## src/rtl/fetch_pkg.sv

```systemverilog
// fetch_pkg
// Shared types and constants for the instruction-fetch slice.
// Provides the controller state enum, the FIFO entry struct, the
// machine word width, the canonical NOP encoding, and the PC legality
// helper used by both the sequencer and its redirect handling.
package fetch_pkg;

  localparam int XLEN = 32;
  localparam logic [XLEN-1:0] NOP_INSTR = 32'h0000_0013;

  typedef enum logic [1:0] {
    IDLE  = 2'd0,
    RUN   = 2'd1,
    FAULT = 2'd2
  } fetch_state_t;

  typedef struct packed {
    logic [XLEN-1:0] pc;
    logic [XLEN-1:0] instr;
  } fetch_entry_t;

  // A fetch address is usable only if it is word aligned and lies inside
  // the instruction memory. The limit is the first byte past the memory.
  function automatic logic pc_legal(input logic [XLEN-1:0] pc,
                                    input logic [XLEN-1:0] limit);
    return (pc[1:0] == 2'b00) && (pc < limit);
  endfunction

endpackage

```

## src/rtl/fetch_controller_if.sv

```systemverilog
// fetch_controller_if
// Bundles the fetch unit's bus-side signals.
//   imem_addr / imem_rdata      : asynchronous-read instruction memory port
//   redirect_valid / redirect_pc: control-flow redirect coming from EX
//   out_valid / out_ready       : handshake toward the IF/ID stage
//   out_pc / out_instr          : payload of the FIFO head entry
// The master modport is the fetch controller; slave is its environment.
interface fetch_controller_if;
  import fetch_pkg::*;

  logic [XLEN-1:0] imem_addr;
  logic [XLEN-1:0] imem_rdata;
  logic            redirect_valid;
  logic [XLEN-1:0] redirect_pc;
  logic            out_valid;
  logic            out_ready;
  logic [XLEN-1:0] out_pc;
  logic [XLEN-1:0] out_instr;

  modport master (
    output imem_addr, out_valid, out_pc, out_instr,
    input  imem_rdata, redirect_valid, redirect_pc, out_ready
  );

  modport slave (
    input  imem_addr, out_valid, out_pc, out_instr,
    output imem_rdata, redirect_valid, redirect_pc, out_ready
  );
endinterface

```

## src/rtl/fetch_fifo.sv

```systemverilog
// fetch_fifo
// Small circular buffer of fetched {pc, instr} entries.
//   clk, rst : clock and asynchronous active-high reset
//   clear    : synchronous flush, wins over push/pop
//   push     : write wdata at the tail (caller guarantees room)
//   pop      : retire the head entry (caller guarantees non-empty)
//   head     : current head entry, read straight from storage registers
//   empty    : no entries held
//   full     : DEPTH entries held
module fetch_fifo
  import fetch_pkg::*;
#(
  parameter int DEPTH = 2
) (
  input  logic         clk,
  input  logic         rst,
  input  logic         clear,
  input  logic         push,
  input  logic         pop,
  input  fetch_entry_t wdata,
  output fetch_entry_t head,
  output logic         empty,
  output logic         full
);

  localparam int AW = $clog2(DEPTH);

  fetch_entry_t   mem [DEPTH];
  logic [AW-1:0]  wptr;
  logic [AW-1:0]  rptr;
  logic [AW:0]    count;

  // Storage, pointers and occupancy. Reset zeroes the storage so the head
  // outputs read as zero until the first push. A clear only rewinds the
  // pointers; stale storage is never visible because empty gates validity.
  // Push and pop in the same cycle leave the occupancy unchanged.
  always_ff @(posedge clk or posedge rst) begin
    if (rst) begin
      wptr  <= '0;
      rptr  <= '0;
      count <= '0;
      for (int i = 0; i < DEPTH; i++) begin
        mem[i] <= '0;
      end
    end else if (clear) begin
      wptr  <= '0;
      rptr  <= '0;
      count <= '0;
    end else begin
      if (push) begin
        mem[wptr] <= wdata;
        wptr      <= wptr + AW'(1);
      end
      if (pop) begin
        rptr <= rptr + AW'(1);
      end
      if (push && !pop) begin
        count <= count + (AW+1)'(1);
      end else if (pop && !push) begin
        count <= count - (AW+1)'(1);
      end
    end
  end

  assign head  = mem[rptr];
  assign empty = (count == '0);
  assign full  = (count == (AW+1)'(DEPTH));

endmodule

```

## src/rtl/fetch_controller.sv

```systemverilog
// fetch_controller
// Instruction-fetch sequencer: owns the PC, drives the instruction memory
// address, buffers fetched words toward IF/ID, applies redirects from EX
// and traps misaligned or out-of-range fetch addresses.
//   clk, rst : clock and asynchronous active-high reset
//   start    : leave IDLE and begin fetching
//   bus      : memory port, redirect input and IF/ID handshake (master side)
//   fault    : fetch fault state active
//   fault_pc : offending PC captured when the fault was raised or updated
module fetch_controller
  import fetch_pkg::*;
#(
  parameter logic [XLEN-1:0] RESET_PC   = 32'h0000_0000,
  parameter int              MEM_WORDS  = 256,
  parameter int              FIFO_DEPTH = 2
) (
  input  logic                clk,
  input  logic                rst,
  input  logic                start,
  fetch_controller_if.master  bus,
  output logic                fault,
  output logic [XLEN-1:0]     fault_pc
);

  localparam logic [XLEN-1:0] PC_LIMIT = XLEN'(4 * MEM_WORDS);

  fetch_state_t    state, state_next;
  logic [XLEN-1:0] pc, pc_next;
  logic [XLEN-1:0] fault_pc_next;
  logic            push, pop, clear;
  logic            fifo_empty, fifo_full;
  fetch_entry_t    push_entry, head;

  assign pop        = !fifo_empty && bus.out_ready;
  assign push_entry = '{pc: pc, instr: bus.imem_rdata};

  // State, PC and fault address registers.
  always_ff @(posedge clk or posedge rst) begin
    if (rst) begin
      state    <= IDLE;
      pc       <= RESET_PC;
      fault_pc <= '0;
    end else begin
      state    <= state_next;
      pc       <= pc_next;
      fault_pc <= fault_pc_next;
    end
  end

  // Next-state and fetch decisions. A redirect outranks everything else:
  // it flushes the buffer and throws away whatever word was read this
  // cycle. A redirect to a bad target while running is not trapped here;
  // the next cycle sees the illegal PC and raises the fault then, so
  // fault_pc still reports the redirect target. Fetch may fill the last
  // free slot or reuse the slot freed by a same-cycle pop.
  always_comb begin
    state_next    = state;
    pc_next       = pc;
    fault_pc_next = fault_pc;
    push          = 1'b0;
    clear         = 1'b0;
    case (state)
      IDLE: begin
        if (start) begin
          state_next = RUN;
        end
      end
      RUN: begin
        if (bus.redirect_valid) begin
          clear   = 1'b1;
          pc_next = bus.redirect_pc;
        end else if (!pc_legal(pc, PC_LIMIT)) begin
          state_next    = FAULT;
          fault_pc_next = pc;
        end else if (!fifo_full || pop) begin
          push    = 1'b1;
          pc_next = pc + 32'd4;
        end
      end
      FAULT: begin
        if (bus.redirect_valid) begin
          clear   = 1'b1;
          pc_next = bus.redirect_pc;
          if (pc_legal(bus.redirect_pc, PC_LIMIT)) begin
            state_next = RUN;
          end else begin
            fault_pc_next = bus.redirect_pc;
          end
        end
      end
      default: begin
        state_next = IDLE;
      end
    endcase
  end

  fetch_fifo #(
    .DEPTH(FIFO_DEPTH)
  ) u_fifo (
    .clk   (clk),
    .rst   (rst),
    .clear (clear),
    .push  (push),
    .pop   (pop),
    .wdata (push_entry),
    .head  (head),
    .empty (fifo_empty),
    .full  (fifo_full)
  );

  assign bus.imem_addr = pc;
  assign bus.out_valid = !fifo_empty;
  assign bus.out_pc    = head.pc;
  assign bus.out_instr = head.instr;
  assign fault         = (state == FAULT);

endmodule

```

## src/flat_wrapper.sv

```systemverilog
// flat-port wrapper written by rule: the top's interface ports become plain ports
module fetch_controller_flat import fetch_pkg::*;
#(
  parameter logic [XLEN-1:0] RESET_PC   = 32'h0000_0000,
  parameter int              MEM_WORDS  = 256,
  parameter int              FIFO_DEPTH = 2
)
  (clk, rst, start, fault, fault_pc, bus_imem_addr, bus_out_valid, bus_out_pc, bus_out_instr, bus_imem_rdata, bus_redirect_valid, bus_redirect_pc, bus_out_ready);
  fetch_controller_if bus_i ();
  input  logic clk;
  input  logic rst;
  input  logic start;
  output logic fault;
  output logic [XLEN-1:0] fault_pc;
  output wire logic [$bits(bus_i.imem_addr)-1:0] bus_imem_addr;
  output wire logic [$bits(bus_i.out_valid)-1:0] bus_out_valid;
  output wire logic [$bits(bus_i.out_pc)-1:0] bus_out_pc;
  output wire logic [$bits(bus_i.out_instr)-1:0] bus_out_instr;
  input wire logic [$bits(bus_i.imem_rdata)-1:0] bus_imem_rdata;
  input wire logic [$bits(bus_i.redirect_valid)-1:0] bus_redirect_valid;
  input wire logic [$bits(bus_i.redirect_pc)-1:0] bus_redirect_pc;
  input wire logic [$bits(bus_i.out_ready)-1:0] bus_out_ready;
  assign bus_imem_addr = bus_i.imem_addr;
  assign bus_out_valid = bus_i.out_valid;
  assign bus_out_pc = bus_i.out_pc;
  assign bus_out_instr = bus_i.out_instr;
  assign bus_i.imem_rdata = bus_imem_rdata;
  assign bus_i.redirect_valid = bus_redirect_valid;
  assign bus_i.redirect_pc = bus_redirect_pc;
  assign bus_i.out_ready = bus_out_ready;
  fetch_controller #(.RESET_PC(RESET_PC), .MEM_WORDS(MEM_WORDS), .FIFO_DEPTH(FIFO_DEPTH)) u_core (.clk(clk), .rst(rst), .start(start), .bus(bus_i), .fault(fault), .fault_pc(fault_pc));
endmodule
```

## config.mk

```make
export PLATFORM = ihp-sg13g2
export DESIGN_NAME = fetch_controller_flat
export DESIGN_NICKNAME = d
export VERILOG_FILES = /design/src/rtl/fetch_pkg.sv /design/src/rtl/fetch_controller_if.sv /design/src/rtl/fetch_fifo.sv /design/src/rtl/fetch_controller.sv /design/src/flat_wrapper.sv
export SDC_FILE = /design/constraint.sdc
export NUM_CORES = 1
export LEC_CHECK = 0
export ABC_AREA = 1
export BUFFER_PORTS_ARGS = -buffer_cell sg13g2_buf_2
export CAP_MARGIN = 20
export CORE_ASPECT_RATIO = 0.9
export CORE_MARGIN = 24
export CORE_UTILIZATION = 45
export DETAILED_ROUTE_END_ITERATION = 10
export GPL_TIMING_DRIVEN = 0
export PLACE_DENSITY = 0.71
export SYNTH_ARGS = -nofsm -noshare
export SYNTH_HDL_FRONTEND = slang
export SYNTH_SLANG_ARGS = --single-unit
```

## constraint.sdc

```tcl
create_clock -name clk -period 3.89 [get_ports clk]
set_input_delay 0.389 -clock clk [delete_from_list [all_inputs] [get_ports clk]]
set_output_delay 0.389 -clock clk [all_outputs]
set_load 0.02 [all_outputs]
```

==> metrics.csv, run 1 <==
metric,value,unit
setup TNS,0,ps
P&R area growth vs syn,24.2,%
Yosys top cell area share,58.6,%
RSZ-0062 raised after global routing,no,
DIE AREA,57500,sq um
routed length per placed instance,30.3,microns
clock transition at the registers of the reported paths,30,ps
post-synthesis instance total,1014,
DRC Markers,0,
IO buf count,198,
Final Max Slew Viols,0,
Row Count,47,
post-synth cell types,26,
CTS Root Cell,buf_8,
Final nets,1423,
Post-Syn Area,16500,sq um
WL final,41.2,mm
worst reg-to-reg path cell count,17,
Worst Path Required,4150,ps
failing checks,fanout limit,
crit path kind,flip-flop to flip-flop,
outcome,finished with violations,
Final Cycle Share,74.0,%
Leak,1.09,uW
DP Worst Slack,1080,ps
Startpoint Class,flip-flop,
"count leader, synth",dfrbpq_1,
Rel. slew slack,88.1,%
Fmax,347,MHz
CTS max path bufs,3,
postcts setup bufs,0,
vias per inst,6.04,
Synth Flop Type,dfrbpq_1,
Metal4 Wirelength,1.54,mm
total I/O pin count,199,
CP Capture Type,flip-flop,
CTS H-tree depth,5,
grt ovf,0,
Core ar.,35900,sq um
share of layout cells above drive strength 1,19.4,%
hpwl dp,32.9,mm
TritonCTS clock tree,done,
leading area contributor after synthesis,dfrbpq_1,
fillcell total,1928,
R2R Setup Slk,1010,ps
"Arr. time, crit path",3140,ps
Sequential Power Share,45.8,%
largest net degree at the start of global routing,17,
worst skew pair latency,370,ps
maxcap violations,0,
via count,8201,
ranking of synthesized cells by area,"dfrbpq_1 (59%), o21ai_1 (9.5%), nand2_1 (7.0%)",
max-fanout violation count,1,
final hold violation count,0,
Setup Skew,9.35,ps
Final WS setup,1010,ps
Critical R2R Launch,u_core.bus.imem_addr[3],
Tapcells,0,
sequential fraction of the synthesis area,58.6,%
Post-CTS Hold Buffers,0,
chip height,230,microns
Hold Crit Class,primary input to flip-flop,
post_cts resized,0,
DR top layer,Metal4,
Final Cell Area,20500,sq um
Worst Setup SP,u_core.bus.imem_addr[3],
CP endpoint,u_core.bus.imem_addr[30],
Initial Util,46.1,%
P_sw,2180,uW
vias in the first global route,8448,
wire length on Metal2,20.2,mm
first-pass GRT wire length,61.7,mm
worst-margin pin slew,300,ps
worst-path maximum fanout,4,
DR iter-0 viols,466,
Syn Area/Cell,16.3,sq um
Clk pwr share,25.5,%
internal cell power,5110,uW
Metal3 WL,19.5,mm
Final Util,57.2,%
gr usage total,9.41,%
Synth top cells by count,"dfrbpq_1 (198), o21ai_1 (173), nand2_1 (159)",
# clock sinks,198,
antenna cells,0,
switch share,29.9,%
PwrDens,355,nW/um^2
Final Setup Violations,0,
#FFs+latches synth,198,
initial antenna violation count,0,
Yosys Warn Count,1,
Chip Width,250,microns
Tmin final,2880,ps
GP Congestion,0.571,
Combinational Power Share,28.7,%
Post-DRT Antenna Nets,0,
placed inst area,19000,sq um
syn nets,1083,
CTS buffer count,49,
First-pass DRT Iterations,5,
Max VDD drop,6.69,mV
Worst R2R End,u_core.bus.imem_addr[30],
[how the worst min path moves through the flow]
stage                        endpoint  cells past startpoint  slack [ps]                   start
5_1_grt         u_core.u_fifo.mem[80]                      3         160      bus_imem_rdata[16]
3_3_place_gp    u_core.u_fifo.mem[49]                      1         260   u_core.u_fifo.mem[49]
2_1_floorplan  u_core.u_fifo.mem[106]                      2         260  u_core.u_fifo.mem[106]
6_report        u_core.u_fifo.mem[85]                      3         190      bus_imem_rdata[21]
4_1_cts         u_core.u_fifo.mem[89]                      3         160      bus_imem_rdata[25]
3_5_place_dp    u_core.u_fifo.mem[56]                      1         270   u_core.u_fifo.mem[56]
[layout make-up]
cell class / instances / area [sq um] / area share (%)
clock buffers: 49 / 1500 / 7.32
multi-input cells: 616 / 5610 / 27.3
repair buffers: 289 / 2460 / 12.0
plain buffers: 60 / 464 / 2.26
clock inverters: 6 / 32.7 / 0.159
flip-flops and latches: 198 / 9700 / 47.2
inverters: 140 / 771 / 3.75
[power by group through the flow]
| stage | sequential, uW | clock [uW] | combinational, uW |
|---|---|---|---|
| after floorplan | 3500 | 0 | 993 |
| after global placement | 3370 | 0 | 1990 |
| after detailed placement | 3360 | 0 | 2100 |
| after CTS | 3340 | 1860 | 2110 |
| after global routing | 3370 | 1940 | 2290 |
| final | 3340 | 1860 | 2090 |
[routing by layer]
metal / up-vias / track usage, %
Metal5: - / 0
Metal4: 0 / 0.305
Metal3: 213 / 15.6
Metal2: 3860 / 22.5
Metal1: 4128 / -
[critical path: stages, from the launching register on]
cell and delay (ps):
dfrbpq_1 210, nand2_2 90, nor3_2 110, nand4_1 230
nor3_2 180, nand4_1 160, nor3_2 120, nand4_1 260
nor3_2 190, nand3_1 260, nor3_2 200, nand3_1 250
nor3_2 220, nand2_2 80, nand2_1 40, nand3_1 70
nand2_1 60, nand2_2 40
[logic make-up (layout without fill, tap and decap cells)]
| kind of cell | count (synthesis) | count (layout) | synth area share [%] |
|---|---|---|---|
| buffers and inverters | 200 | 544 | 7.46 |
| DFF | 198 | 198 | 58.6 |
| xor gates and xnor gates | 11 | 11 | 0.965 |
| AOI/OAI and AO/OA | 260 | 260 | 14.4 |
| muxes | 32 | 32 | 3.51 |
| and+or+nand+nor | 313 | 313 | 15.0 |
[sequential cells by signal, summed over array words and instances (netlist names)]
register	cells
u_core.u_fifo.mem	128
u_core.u_fifo.wptr	1
u_core.u_fifo.rptr	1
u_core.bus.imem_addr	32
u_core.state	2
u_core.u_fifo.count	2
u_core.fault_pc	32
[stage by stage]
| step | hold slack (ps) | cells | total power (uW) |
|---|---|---|---|
| 3_5_place_dp | 267 | 1303 | 5460 |
| 2_1_floorplan | 256 | 1014 | 4490 |
| 4_1_cts | 155 | 1358 | 7310 |
| 3_3_place_gp | 265 | 1212 | 5360 |
| 6_report | 186 | 1358 | 7290 |
| 5_1_grt | 157 | 1358 | 7610 |
[cell usage in the layout (no fill, tap or decap), types with 16 or more instances in the layout]
| master | n |
|---|---|
| o21ai_1 | 173 |
| nand2_1 | 159 |
| nor2b_1 | 27 |
| buf_16 | 16 |
| nor2_1 | 85 |
| mux2_1 | 32 |
| a21oi_1 | 76 |
| inv_1 | 143 |
| dfrbpq_1 | 198 |
| buf_1 | 147 |
| buf_2 | 198 |
| buf_8 | 33 |
(Power assumes the default switching activity.)
==> inputs of run 2 (changes only) <==
Settings changed: PLACE_DENSITY 0.71 to 0.69.
Clock period 3.89 ns to 2.7 ns, I/O delays scaled along.
==> run 2 against run 1 <==
  * The run still ends with fanout limit unresolved
  * Clock skew grew 5.2 ps
  * Fmax grew 14%
  * Sequential power grew 44%
  * Hold slack lost 120 ps
  * Critical path depth grew 2
  * Die area is the same
  * Non-clock buffer count grew 10
  * Combinational power grew 44%
  * Core utilization grew 0.22 points
  * Worst setup slack lost 830 ps
  * Critical path type unchanged
  * Largest cell class unchanged
  * Highest routed layer unchanged
==> metrics.csv, run 2 (same netlist as run 1, synthesis figures left out) <==
metric,value,unit,change
Rel. slew slack,88.4,%,was 88.1%
antenna cells,0,,unchanged
vias in the first global route,8534,,was 8448
Leak,1.08,uW,was 1.09 uW
largest reg by FF count,u_core.u_fifo.mem,,unchanged
largest net degree at the start of global routing,17,,unchanged
worst skew pair latency,380,ps,was 370 ps
Final Cycle Share,93.2,%,was 74.0%
Final Max Slew Viols,0,,unchanged
Hold Crit Class,primary input to flip-flop,,unchanged
TritonCTS clock tree,done,,unchanged
total I/O pin count,199,,unchanged
CP max stage delay,220,ps,was 260 ps
Tmin final,2520,ps,was 2880 ps
DR iter-0 viols,331,,was 466
IO buf count,198,,unchanged
P&R area growth vs syn,24.6,%,was 24.2%
grt ovf,0,,unchanged
worst reg-to-reg path cell count,19,,was 17
"Arr. time, crit path",2770,ps,was 3140 ps
maxcap violations,0,,unchanged
GP Congestion,0.571,,about the same
WL final,41.2,mm,about the same
Final Setup Violations,0,,unchanged
PwrDens,510,nW/um^2,was 355 nW/um^2
failing checks,fanout limit,,unchanged
share of layout cells above drive strength 1,19.5,%,was 19.4%
DIE AREA,57500,sq um,unchanged
initial antenna violation count,0,,unchanged
CTS H-tree depth,5,,unchanged
Final Cell Area,20600,sq um,was 20500 sq um
Final Util,57.4,%,was 57.2%
DP Worst Slack,-131,ps,was 1080 ps
first-pass GRT wire length,61.4,mm,was 61.7 mm
Max VDD drop,10.1,mV,was 6.69 mV
critical path cell sequence,inv_4 > nor3_2 > nand4_1 > buf_2 > nor3_2 > nand4_1 > nor3_2 > nand4_1 > nor3_2 > nand3_1 > buf_2 > nor3_2 > nand3_1 > nor3_2 > nand2_2 > nand2_1 > nand3_1 > nand2_1 > nand2_2,,was nand2_2 > nor3_2 > nand4_1 > nor3_2 > nand4_1 > nor3_2 > nand4_1 > nor3_2 > nand3_1 > nor3_2 > nand3_1 > nor3_2 > nand2_2 > nand2_1 > nand3_1 > nand2_1 > nand2_2
most frequent cells in the layout,"buf_2 (200), dfrbpq_1 (196), o21ai_1 (173)",,"was buf_2 (198), dfrbpq_1 (198), o21ai_1 (173)"
clock transition at the registers of the reported paths,30,ps,about the same
max-fanout violation count,1,,unchanged
hold depth,3,,unchanged
Worst Path Required,2960,ps,was 4150 ps
Chip Width,250,microns,unchanged
CTS max path bufs,3,,unchanged
vias per inst,5.98,,was 6.04
outcome,finished with violations,,unchanged
Setup Skew,14.5,ps,was 9.35 ps
CP max-delay cell,dfrbpq_1,,was nand4_1
First-pass DRT Iterations,4,,was 5
Startpoint Class,flip-flop,,unchanged
Post-DRT Antenna Nets,0,,unchanged
CTS Root Cell,buf_8,,unchanged
routed length per placed instance,30.1,microns,was 30.3 microns
Final WS setup,184,ps,was 1010 ps
worst-margin pin slew,290,ps,was 300 ps
CP Capture Type,flip-flop,,unchanged
Fmax,397,MHz,was 347 MHz
chip height,230,microns,unchanged
max reg flops,128,,unchanged
setup TNS,0,ps,unchanged
DRC Markers,0,,unchanged
via count,8177,,was 8201
Core ar.,35900,sq um,unchanged
# clock sinks,198,,unchanged
Row Count,47,,unchanged
"Top cell by count, worst path",nor3_2,,unchanged
CTS buffer count,49,,unchanged
placed inst area,19000,sq um,about the same
final hold violation count,0,,unchanged
Final nets,1433,,was 1423
worst-path maximum fanout,5,,was 4
worst hold slack,63.4,ps,was 186 ps
crit path kind,flip-flop to flip-flop,,unchanged
"leading cell type in the layout, fill and taps excluded",buf_2,,
Tapcells,0,,unchanged
Initial Util,46.1,%,unchanged
hpwl dp,32.4,mm,was 32.9 mm
gr usage total,9.39,%,was 9.41%
==> run 2: repair_timing <==
action / CTS / global route
setup buffers: 2 / 9
gates resized for setup: 0 / 2
pin swaps: 2 / 5
setup endpoints to repair: 3 / 5
hold buffers: 0 / 0
==> run 2: area by class of cell <==
type,instances,area (sq um)
Clock buffer,49,1500
Timing Repair Buffer,299,2530
Buffer,60,464
Clock inverter,6,32.7
Sequential cell,198,9700
Inverter,140,771
Multi-Input combinational cell,616,5610
Fill cell,1946,15300
==> run 2: power by group <==
part	internal, uW	switching (uW)
registers	4540	281
clock network	1770	910
logic	1060	1950
total	7360	3150
==> run 2: critical path, delay by kind of cell, from the launching register on <==
kind / cells / cell delay [ps]
flops: 1 / 220
buf+inv: 3 / 290
simple gates: 16 / 1900
==> run 2: through the flow <==
step                      instances  total power (uW)
final                          1368             10500
after global routing           1368             11000
after CTS                      1359             10500
after detailed placement       1302              7860
after global placement         1212              7720
after floorplan                1014              6470
==> run 2: metal layers <==
layer / track usage [%] / vias to the layer above / wire, microns
Metal5: 0 / - / 0
Metal4: 0.0915 / 0 / 994
Metal3: 16.1 / 174 / 19900
Metal2: 22.0 / 3851 / 20300
Metal1: - / 4152 / -
==> run 2: final timing paths <==
check	startpoint	endpoint	slack [ps]
setup reg to reg	u_core.bus.imem_addr[4]	u_core.bus.imem_addr[30]	180
setup / recovery	u_core.bus.imem_addr[4]	u_core.bus.imem_addr[30]	180
hold reg to reg	u_core.u_fifo.mem[121]	u_core.u_fifo.mem[121]	270
max in group asynchronous	rst	u_core.u_fifo.mem[71]	1480
min in group asynchronous	rst	u_core.u_fifo.mem[99]	460
hold / removal	bus_imem_rdata[23]	u_core.u_fifo.mem[87]	60
==> inputs of run 3 (changes only) <==
Settings changed: PLACE_DENSITY 0.69 to 0.75.
==> run 3 against run 2 <==
  * The run still ends with fanout limit unresolved
  * Worst setup slack lost 120 ps
  * Via count up 0.64%
  * Die area unchanged
  * Critical path type unchanged
  * Largest power group unchanged
  * Highest routed layer is now Metal5
==> metrics.csv, run 3 (same netlist as run 1, synthesis figures left out) <==
metric,value,unit,change
Critical R2R Launch,u_core.bus.imem_addr[3],,was u_core.bus.imem_addr[4]
max reg flops,128,,unchanged
Tmin final,2630,ps,was 2520 ps
Post-CTS Hold Buffers,0,,unchanged
Row Count,47,,unchanged
clock transition at the registers of the reported paths,30,ps,about the same
DIE AREA,57500,sq um,unchanged
most frequent cells in the layout,"buf_2 (198), dfrbpq_1 (195), o21ai_1 (173)",,"was buf_2 (200), dfrbpq_1 (196), o21ai_1 (173)"
min-delay src,bus_imem_rdata[17],,was bus_imem_rdata[23]
"Power, Total",10500,uW,about the same
worst reg-to-reg path cell count,16,,was 19
share of layout cells above drive strength 1,19.5,%,about the same
Leak,1.09,uW,was 1.08 uW
Final Max Slew Viols,0,,unchanged
"Arr. time, crit path",2880,ps,was 2770 ps
GP Congestion,0.576,,was 0.571
P&R area growth vs syn,25.0,%,was 24.6%
Rel. slew slack,88.4,%,about the same
CTS Root Cell,buf_8,,unchanged
TritonCTS clock tree,done,,unchanged
worst skew pair latency,380,ps,about the same
Setup Skew,11.9,ps,was 14.5 ps
Max VDD drop,8.43,mV,was 10.1 mV
worst hold slack,64.3,ps,was 63.4 ps
total I/O pin count,199,,unchanged
crit path kind,flip-flop to flip-flop,,unchanged
vias in the first global route,8550,,was 8534
fillcell total,1894,,was 1946
R2R Setup Slk,70,ps,was 180 ps
IO buf count,198,,unchanged
CTS H-tree depth,5,,unchanged
worst-margin pin slew,291,ps,was 290 ps
final std cells w/o fill,1374,,was 1368
largest reg by FF count,u_core.u_fifo.mem,,unchanged
Final Cycle Share,97.5,%,was 93.2%
CP Capture Type,flip-flop,,unchanged
Post-DRT Antenna Nets,0,,unchanged
RSZ-0062 raised after global routing,yes,,
Final nets,1439,,was 1433
chip height,230,microns,unchanged
DRC Markers,0,,unchanged
first-pass GRT wire length,62.2,mm,was 61.4 mm
Startpoint Class,flip-flop,,unchanged
Final Setup Violations,0,,unchanged
worst-path maximum fanout,4,,was 5
hpwl dp,32.6,mm,was 32.4 mm
PwrDens,510,nW/um^2,about the same
CTS buffer count,49,,unchanged
WL final,41.4,mm,was 41.2 mm
Chip Width,250,microns,unchanged
DP Cell Count,1303,,was 1302
Tapcells,0,,unchanged
Final Util,57.6,%,was 57.4%
largest net degree at the start of global routing,17,,unchanged
outcome,finished with violations,,unchanged
# clock sinks,198,,unchanged
max-fanout violation count,1,,unchanged
Worst R2R End,u_core.bus.imem_addr[29],,was u_core.bus.imem_addr[30]
grt ovf,0,,unchanged
gr usage total,9.46,%,was 9.39%
antenna cells,0,,unchanged
CP endpoint,u_core.bus.imem_addr[29],,was u_core.bus.imem_addr[30]
Worst Path Required,2950,ps,was 2960 ps
failing checks,fanout limit,,unchanged
Initial Util,46.1,%,unchanged
Final WS setup,67.2,ps,was 184 ps
"leading cell type in the layout, fill and taps excluded",buf_2,,unchanged
DP Worst Slack,-97.3,ps,was -131 ps
initial antenna violation count,0,,unchanged
routed length per placed instance,30.1,microns,about the same
maxcap violations,0,,unchanged
vias per inst,5.99,,was 5.98
First-pass DRT Iterations,5,,was 4
Worst Setup SP,u_core.bus.imem_addr[3],,was u_core.bus.imem_addr[4]
Hold Crit Class,primary input to flip-flop,,unchanged
Fmax,380,MHz,was 397 MHz
Core ar.,35900,sq um,unchanged
via count,8229,,was 8177
DR iter-0 viols,450,,was 331
final hold violation count,0,,unchanged
CTS max path bufs,3,,unchanged
## run 3: changes by cell type in the layout (fill, tap and decap cells not counted), sizes merged
| cell | before | now |
|---|---|---|
| buf | 408 | 414 |
## run 3: final cells by class
class / count / area [sq um] / share of cell area (%)
Sequential cell: 198 / 9710 / 46.9
Multi-Input combinational cell: 616 / 5620 / 27.2
Timing Repair Buffer: 305 / 2580 / 12.5
Clock buffer: 49 / 1500 / 7.27
Inverter: 140 / 771 / 3.73
Buffer: 60 / 464 / 2.25
Clock inverter: 6 / 32.7 / 0.158
## run 3: power breakdown
group          switching [uW]  internal (uW)
clock network             915           1770
registers                 281           4540
logic                    1980           1060
## run 3: worst max-delay path, cell delays in order, from the launching register on
cell and delay (ps):
dfrbpq_2 200, nand2_2 60, nor3_2 120, nand4_1 120
buf_4 110, nor3_2 140, nand4_1 160, nor3_2 130
nand4_1 200, nor3_2 160, nand3_1 200, nor3_2 180
nand3_1 160, nor3_2 220, xor2_1 120, o21ai_1 140
nand2_1 80
## run 3: through the flow
step           area (sq um)  TNS, ps
5_1_grt               20700     -174
4_1_cts               20600        0
3_5_place_dp          19000     -135
2_1_floorplan         16500        0
3_3_place_gp          18300   -43880
6_report              20700        0
## run 3: how the worst min path moves through the flow
stage | to | slack, ps | depth (start not counted)
2_1_floorplan | u_core.u_fifo.mem[106] | 260 | 2
3_3_place_gp | u_core.u_fifo.mem[97] | 270 | 2
3_5_place_dp | u_core.u_fifo.mem[54] | 270 | 1
4_1_cts | u_core.u_fifo.mem[81] | 30 | 3
5_1_grt | u_core.u_fifo.mem[86] | 30 | 3
6_report | u_core.u_fifo.mem[81] | 60 | 3
## run 3: repair_timing
| item | 4_1_cts | 5_1_grt |
|---|---|---|
| gates resized for setup | 0 | 4 |
| setup endpoints to repair | 2 | 5 |
| pin swaps | 1 | 12 |
| setup buffers | 2 | 14 |
## run 3: routing by layer
metal   global-route usage, %  share of wire (%)  wire length (microns)
Metal2                   22.6                 50                  20600
Metal3                   15.4                 46                  19100
Metal4                  0.664                4.1                   1710
Metal5                      0              0.034                     14
